--- src/rtl/flash_bus_arbiter.sv ---
// Two-requester round-robin arbiter in front of a single flash bus engine.
// One transaction in flight at a time; every output is driven from a flop.
module flash_bus_arbiter #(
    parameter logic [7:0] TIMEOUT = 8'd200
) (
    input  logic       CLK_50MHZ,
    input  logic       RST,
    input  logic       req0,
    input  logic       req1,
    input  logic       flow0,
    input  logic       flow1,
    input  logic [7:0] addr0,
    input  logic [7:0] addr1,
    input  logic [7:0] wdata0,
    input  logic [7:0] wdata1,
    output logic       done0,
    output logic       done1,
    output logic       err0,
    output logic       err1,
    output logic [7:0] rdata0,
    output logic [7:0] rdata1,
    output logic       fb_start,
    output logic       fb_flow,
    output logic [7:0] fb_addr,
    output logic [7:0] fb_wdata,
    input  logic       fb_done,
    input  logic [7:0] fb_rdata,
    output logic       busy
);

    typedef enum logic [1:0] {
        S_IDLE  = 2'd0,
        S_ISSUE = 2'd1,
        S_WAIT  = 2'd2,
        S_RESP  = 2'd3
    } state_t;

    state_t     state;
    state_t     state_next;
    logic       owner;
    logic       last_grant;
    logic [7:0] wait_cnt;
    logic       grant_valid;
    logic       grant_idx;
    logic       finish;
    logic       wait_expired;

    // The cycle being counted now is wait cycle wait_cnt+1.
    assign wait_expired = ({1'b0, wait_cnt} + 9'd1) == {1'b0, TIMEOUT};

    // NOTE: sequential state uses <= so every flop samples pre-edge values,
    // independent of the order in which always blocks are evaluated.
    always_ff @(posedge CLK_50MHZ) begin
        if (RST) begin
            state <= S_IDLE;
        end else begin
            state <= state_next;
        end
    end

    // NOTE: every signal gets a default before the case, so no path leaves
    // a combinational output unassigned and no latch is inferred.
    always_comb begin
        state_next  = state;
        grant_valid = 1'b0;
        grant_idx   = 1'b0;
        finish      = 1'b0;
        case (state)
            S_IDLE: begin
                if (req0 || req1) begin
                    grant_valid = 1'b1;
                    grant_idx   = (req0 && req1) ? ~last_grant : req1;
                    state_next  = S_ISSUE;
                end
            end
            S_ISSUE: state_next = S_WAIT;
            S_WAIT: begin
                if (fb_done || wait_expired) begin
                    finish     = 1'b1;
                    state_next = S_RESP;
                end
            end
            S_RESP:  state_next = S_IDLE;
            default: state_next = S_IDLE;
        endcase
    end

    always_ff @(posedge CLK_50MHZ) begin
        if (RST) begin
            owner      <= 1'b0;
            last_grant <= 1'b1;
            wait_cnt   <= 8'h00;
            fb_start   <= 1'b0;
            fb_flow    <= 1'b0;
            fb_addr    <= 8'h00;
            fb_wdata   <= 8'h00;
            busy       <= 1'b0;
            done0      <= 1'b0;
            done1      <= 1'b0;
            err0       <= 1'b0;
            err1       <= 1'b0;
            rdata0     <= 8'h00;
            rdata1     <= 8'h00;
        end else begin
            fb_start <= (state_next == S_ISSUE);
            busy     <= (state_next != S_IDLE);
            done0    <= finish && !owner;
            done1    <= finish && owner;
            // fb_done beats a coincident timeout, so err only when it is absent.
            err0     <= finish && !owner && !fb_done;
            err1     <= finish && owner && !fb_done;

            if (grant_valid) begin
                owner      <= grant_idx;
                last_grant <= grant_idx;
                fb_flow    <= grant_idx ? flow1 : flow0;
                fb_addr    <= grant_idx ? addr1 : addr0;
                fb_wdata   <= grant_idx ? wdata1 : wdata0;
            end

            if (state == S_ISSUE) begin
                wait_cnt <= 8'h00;
            end else if (state == S_WAIT) begin
                wait_cnt <= wait_cnt + 8'd1;
            end

            if (finish && !owner) begin
                rdata0 <= fb_done ? fb_rdata : 8'h00;
            end
            if (finish && owner) begin
                rdata1 <= fb_done ? fb_rdata : 8'h00;
            end
        end
    end

endmodule

--- config.mk ---
export PLATFORM = asap7
export DESIGN_NAME = flash_bus_arbiter
export DESIGN_NICKNAME = d
export VERILOG_FILES = /design/src/rtl/flash_bus_arbiter.sv
export SDC_FILE = /design/constraint.sdc
export NUM_CORES = 1
export LEC_CHECK = 0
export CELL_PAD_IN_SITES_DETAIL_PLACEMENT = 0
export CELL_PAD_IN_SITES_GLOBAL_PLACEMENT = 1
export CORE_MARGIN = 1
export CORE_UTILIZATION = 35
export CORNER = TC
export CTS_CLUSTER_SIZE = 40
export DETAILED_ROUTE_END_ITERATION = 6
export DONT_BUFFER_PORTS = 1
export PLACE_DENSITY_LB_ADDON = 0.1
export RECOVER_POWER = 50
export SLEW_MARGIN = 30
export SYNTH_ARGS = -nofsm -noshare
export SYNTH_HDL_FRONTEND = slang
export SYNTH_SLANG_ARGS = --single-unit
--- constraint.sdc ---
# times in ps, capacitances in fF
create_clock -name CLK_50MHZ -period 240 [get_ports CLK_50MHZ]
set_input_delay 48 -clock CLK_50MHZ [delete_from_list [all_inputs] [get_ports CLK_50MHZ]]
set_output_delay 48 -clock CLK_50MHZ [all_outputs]
set_load 1 [all_outputs]
==> metrics.md, run 1 <==
| Metric | Value |
|---|---|
| CTS buffer count | `5` |
| Die area | `~150 sq um` |
| Clock Root Buffer | `BUFx2` |
| ANT nets after route | `0` |
| Routability cong. | `just over 0.5` |
| Placed cells | `approximately 350` |
| Top cell type's share of synthesized area | `0.410` |
| Clk buf depth | `2` |
| Routed WL | `about 780 microns` |
| Hold_ws | `slightly below 10 ps` |
| M3 wire len | `about 330 microns` |
| Wl on M2 | `approximately 310 microns` |
| Synthesized area per cell | `0.129 sq um` |
| Critical path's largest stage delay | `between 70 and 80 ps` |
| Largest delay share family, worst path | `simple AND/OR/NAND/NOR gates` |
| CP Buf/Inv Count | `1` |
| Die H | `~12 microns` |
| # DRC | `0` |
| Sum Neg Setup Slack | `0 ps` |
| Worst path most repeated cell | `AND5x1` |
| Pleak | `about 33 nW` |
| Post-Layout Cell Count | `360` |
| Initial core utilization | `0.359` |
| CP arrival | `between 200 and 300 ps` |
| RSZ-0062 raised after global routing | `no` |
| First-pass GRT wire length | `between 1000 and 1500 microns` |
| Mapped Cells | `280` |
| Final Max Slew Viols | `0` |
| Worst hold path class | `in2reg` |
| Post-place setup slack | `-4.19 ps` |
| Critical Path RT | `287 ps` |
| Clk pwr share | `0.227` |
| Final Total Pwr | `0.552 mW` |
| H-tree lvl count | `2` |
| Core ar. | `a little over 100 sq um` |
| Synth Cell Area | `about 36 sq um` |
| Synthesis-to-layout area growth | `7.65%` |
| Syn nets | `327` |
| Vias per cell | `~7` |
| Detailed placement HPWL | `between 500 and 600 microns` |
| Yosys top cell by area | `DFFHQNx1` |
| Tot GR Track Use | `0.0617` |
| Clock slew at reported path FFs | `between 40 and 50 ps` |
| WS Path Type | `reg2reg` |
| Critical Path, Cell by Cell | `INVx1 > AND5x1 > AND5x1 > AO21x1` |
| Clock Latency Late Sink | `~57 ps` |
| Sequential cell area fraction in the yosys report | `0.410` |
| Switch Pwr | `between 0.15 and 0.2 mW` |
| Crit path capture type | `flip-flop` |
| R2R cell count | `4` |
| Pre-antenna DRT Iters | `4` |
| Flop pwr share | `0.531` |
| Via Count | `2544` |
| Internal power | `about 0.39 mW` |
| Logic gate share of total power | `0.242` |
| Wire length on M4 | `67 microns` |
| Post-layout min period | `approximately 230 ps` |
| ANT cells | `0` |
| Net Sw Frac | `0.289` |
| DRT iter0 DRCs | `95` |
| Final setup viols | `0` |
| Fin. Hold Viols | `0` |
| Synth Register Bits | `51` |
| Synth cell count leaders | `DFFHQNx1, INVx1, OA211x2` |
| Layout cell share with drive strength beyond 1 | `0.266` |
| Final Cycle Share | `0.960` |
| Critical Path Fanout Max | `5` |
| CP Depth | `4` |
| PD cells | `around 14000 nW/um^2` |
| Final Worst Setup Slack | `a little under 10 ps` |
| TritonCTS clock tree | `done` |
| Asr flop ratio synth | `0` |
| Yosys cell types | `28` |
| Num ports | `86` |
| Slowest CP cell | `DFFHQNx1` |
| Sink Count | `~50` |
| Main synth FF type | `DFFHQNx1` |
| Vias in the first global route | `between 2000 and 3000` |
| DR WL/cell | `between 2 and 2.5 microns` |
| Hold path depth | `3` |
| Global route total overflow | `0` |
| Max-cap viol count | `0` |
| Status | `finished clean` |
| I/O Buffers | `0` |
| Max Freq | `approximately 4300 MHz` |
| Ys Warns | `1` |
| Largest net degree at the start of global routing | `28` |
| Clock Skew | `about 4.5 ps` |
| Post_cts resized | `0` |
| Final nets | `between 300 and 400` |
| Worst VDD drop | `~4100 uV` |
| Die width | `~12 microns` |
| Most common cell in the netlist | `DFFHQNx1` |
| Least-Margin Pin Slew | `just over 70 ps` |
| Synth area leaders | `DFFHQNx1, OA211x2, AO221x1` |
| Cell Rows | `37` |
| Relative slew slack | `0.776` |
| CP startpoint kind | `flip-flop` |
-- timing repair --
| item | in CTS | in global routing |
|---|---|---|
| hold buffers | 4 | 0 |
| endpoints found under the hold margin | 5 | 0 |
| setup buffers | 1 | 1 |
| endpoints found under the setup margin | 16 | 22 |
| gates cloned | 0 | 1 |
| pin swaps | 1 | 1 |
-- sequential cells by signal, summed over array words and instances, names as in the netlist --
register	cells
busy	1
done0	1
done1	1
err0	1
err1	1
fb_addr	8
fb_flow	1
fb_start	1
fb_wdata	8
last_grant	1
owner	1
rdata0	8
rdata1	8
state	2
wait_cnt	8
-- power groups by stage --
stage / clock (mW) / sequential, mW / combinational, mW
floorplan: 0 / 0.302 / 0.123
global placement: 0 / 0.305 / 0.129
detailed placement: 0 / 0.305 / 0.128
CTS: 0.129 / 0.293 / 0.131
global route: 0.136 / 0.294 / 0.142
finish: 0.125 / 0.293 / 0.134
-- metal layers --
metal / up-vias / GRT usage / part of all wire
M7: - / 0 / 0
M6: 0 / 0 / 0
M5: 0 / 0.0345 / 0.089
M4: 65 / 0.0217 / 0.086
M3: 148 / 0.111 / 0.42
M2: 1337 / 0.139 / 0.40
M1: 994 / - / -
-- logic make-up (layout without fill, tap and decap cells) --
logic type | count (synthesis) | in the layout | synth area share
simple gates | 56 | 57 | 0.149
compound gates | 99 | 99 | 0.314
buf+inv | 72 | 77 | 0.118
xor+xnor | 2 | 2 | 0.00885
flops | 51 | 51 | 0.410
-- stage by stage --
| stage | utilization | instance area (sq um) |
|---|---|---|
| after floorplan | - | 36.2 |
| after global placement | 0.373 | 37.6 |
| after detailed placement | 0.373 | 37.6 |
| after CTS | 0.384 | 38.8 |
| after global routing | 0.387 | 39.0 |
| final | 0.387 | 39.0 |
-- layout by cell type (no fill, tap or decap) --
cell       n
DFFHQNx1  51
INVx1     50
OA211x2   35
AND3x1    24
AO21x1    21
OAI21x1   19
AO221x1   17
NAND2x1   12
BUFx2     11
BUFx3      9
BUFx6f     5
OR3x1      4
AND2x2     4
AND5x1     3
AOI21x1    3
OA21x2     3
AND4x1     2
XNOR2x2    2
NOR3x2     1
INVx3      1
AND2x4     1
NAND3x1    1
AO21x2     1
OR5x1      1
OR3x2      1
OR2x2      1
NOR2x1     1
OR4x1      1
BUFx10     1
-- layout make-up --
type,instances,area [sq um]
clock buffer,8,0.714
fill,534,61.9
tap,74,2.16
sequential,51,14.9
multi-input combinational,158,17.2
timing repair buffer,18,1.81
inverter,51,2.26
-- worst min-delay path: stages --
cell and delay [ps]:
BUFx2 16, INVx1 7, AND4x1 15
-- final timing paths --
kind,start,endpoint,slack (ps)
max reg2reg,state[1],wait_cnt[7],10
min,fb_done,err1,10
max,state[1],wait_cnt[7],10
min reg2reg,owner,err0,66
Power figures use the tool's default switching activity.
==> run 2, diff against run 1 <==
Settings changed: CTS_CLUSTER_SIZE 40 to default, PLACE_DENSITY_LB_ADDON 0.1 to 0.08.
==> run 2 against run 1 <==
Setup slack gained 0.67 ps. Clock-buffer cell count decreased by 1. Die area did not move. Sequential power hardly changed. Design area is 0.90% higher. Non-clock buffer count up 3. Sequential cell count unchanged. Clock skew rose by 2.1 ps. Hold slack improved by 0.22 ps. Critical path type unchanged. Largest power group unchanged.
==> metrics.md, run 2 (synthesized netlist as in run 1, its figures left out) <==
| Metric | Value |
|---|---|
| Clk buf depth | `2` |
| Core ar. | `roughly 100 sq um` |
| First-pass GRT wire length | `roughly 1200 microns` |
| Final Cycle Share | `0.957` |
| Die H | `about 12 microns` |
| M4 Use GR | `0.0217` |
| WS Path Type | `reg2reg` |
| Clk pwr share | `0.232` |
| CP arrival | `289 ps` |
| Commonest non-fill, non-tap cell in the layout | `DFFHQNx1` |
| Worst VDD drop | `around 4300 uV` |
| Final setup viols | `0` |
| RSZ-0062 raised after global routing | `no` |
| Fillcell total | `between 500 and 600` |
| Initial core utilization | `0.359` |
| ANT nets after route | `0` |
| Multi-input gate area | `17.2 sq um` |
| CP startpoint kind | `flip-flop` |
| Max-cap viol count | `0` |
| Worst hold path class | `in2reg` |
| Placed instance area | `around 38 sq um` |
| Design area | `39.4 sq um` |
| Final nets | `~340` |
| Num ports | `86` |
| Post_cts resized | `0` |
| Relative slew slack | `0.795` |
| Routability cong. | `roughly 0.5` |
| GR Util M3 | `0.114` |
| Routing usage on M2 | `0.143` |
| Status | `finished clean` |
| Pre-antenna DRT Iters | `4` |
| Crit path capture type | `flip-flop` |
| Most Used Layer, Global Route | `M2` |
| ANT cells | `0` |
| Sum Neg Setup Slack | `0 ps` |
| Most frequent cells in the layout | `DFFHQNx1, INVx1, OA211x2, AND3x1, AO21x1` |
| Tot GR Track Use | `0.0634` |
| H-tree lvl count | `2` |
| Clock Latency Late Sink | `59 ps` |
| # DRC | `0` |
| Routed WL | `798 microns` |
| Internal power | `~0.40 mW` |
| Die width | `between 10 and 15 microns` |
| Critical Path Fanout Max | `16` |
| Synthesis-to-layout area growth | `8.61%` |
| Critical Path RT | `approximately 300 ps` |
| Layout cell share with drive strength beyond 1 | `0.273` |
| Flop pwr share | `0.522` |
| Final Max Slew Viols | `0` |
| Net Sw Frac | `0.292` |
| CTS buffer count | `5` |
| FF+latch area | `14.9 sq um` |
| Post-layout min period | `between 200 and 250 ps` |
| Global route total overflow | `0` |
| DR WL/cell | `2.20 microns` |
| R2R setup slack | `just over 10 ps` |
| TritonCTS clock tree | `done` |
| Die area | `~150 sq um` |
| Vias per cell | `6.88` |
| Switch Pwr | `~0.16 mW` |
| Clock slew at reported path FFs | `45 ps` |
| I/O Buffers | `0` |
| Least-Margin Pin Slew | `roughly 66 ps` |
| Sink Count | `a little over 50` |
| Max Freq | `~4400 MHz` |
| Detailed placement HPWL | `~570 microns` |
| Pleak | `33.1 nW` |
| Logic gate share of total power | `0.245` |
| Clock Skew | `about 6.6 ps` |
| PD cells | `roughly 14000 nW/um^2` |
| Via Count | `~2500` |
| Fin. Hold Viols | `0` |
| Clock Root Buffer | `BUFx2` |
| Cell Rows | `37` |
| Vias in the first global route | `roughly 2400` |
| Largest net degree at the start of global routing | `28` |
| DRT iter0 DRCs | `about 100` |
==> run 2: cell types whose count changed in the layout (fill, tap and decap cells not counted), sizes merged <==
| cell | previous run | this run |
|---|---|---|
| BUF | 26 | 28 |
| INV | 51 | 52 |
==> run 2: worst max-delay path, stage by stage (launching register included) <==
cell      delay (ps)
DFFHQNx1          74
BUFx3             34
OR3x1             34
BUFx6f            27
AO21x1            26
OA211x2           31
==> run 2: path summary, 6_finish.rpt <==
path | endpoint | startpoint | cells past startpoint
min reg2reg | last_grant | last_grant | 2
min | err0 | fb_done | 3
max reg2reg | rdata1[1] | state[1] | 5
max | rdata1[1] | state[1] | 5
==> run 2: layer usage <==
metal / vias to the layer above / part of all wire / wire, microns
M5: 0 / 0.093 / 74
M4: 63 / 0.079 / 63
M2: 1297 / 0.40 / 316
M1: 1000 / - / -
M6: 0 / 0 / 0
M3: 137 / 0.43 / 343
M7: - / 0 / 0
==> run 2: area by class of cell <==
class / instances / share of cell area
multi-input cells: 158 / 0.437
flip-flops and latches: 51 / 0.378
inverters: 51 / 0.0574
well taps: 74 / 0.0548
repair buffers: 21 / 0.0537
clock buffers: 7 / 0.0174
clock inverters: 1 / 0.00185
==> run 2: what timing repair did <==
item	CTS	global route
cloned	0	1
setup buffers	2	0
hold buffers	4	0
endpoints found under the setup margin	3	3
pin swaps	0	1
hold endpoints to repair	5	0
==> run 2: power by group through the flow <==
stage	logic (mW)	registers (mW)	clock network, mW
final	0.137	0.293	0.130
after floorplan	0.123	0.302	0
after CTS	0.138	0.293	0.134
after global routing	0.146	0.294	0.141
after detailed placement	0.131	0.305	0
after global placement	0.131	0.305	0
==> run 2: stage by stage <==
step / util / instances / total power, mW / hold WS [ps] / setup slack, ps
after floorplan: - / 280 / 0.425 / 44.0 / 16.1
after global placement: 0.376 / 348 / 0.436 / 45.5 / 2.39
after detailed placement: 0.376 / 348 / 0.435 / 45.7 / 0.916
after CTS: 0.389 / 362 / 0.565 / 5.73 / 7.29
after global routing: 0.390 / 363 / 0.581 / 6.84 / 2.63
final: 0.390 / 363 / 0.560 / 10.0 / 10.4
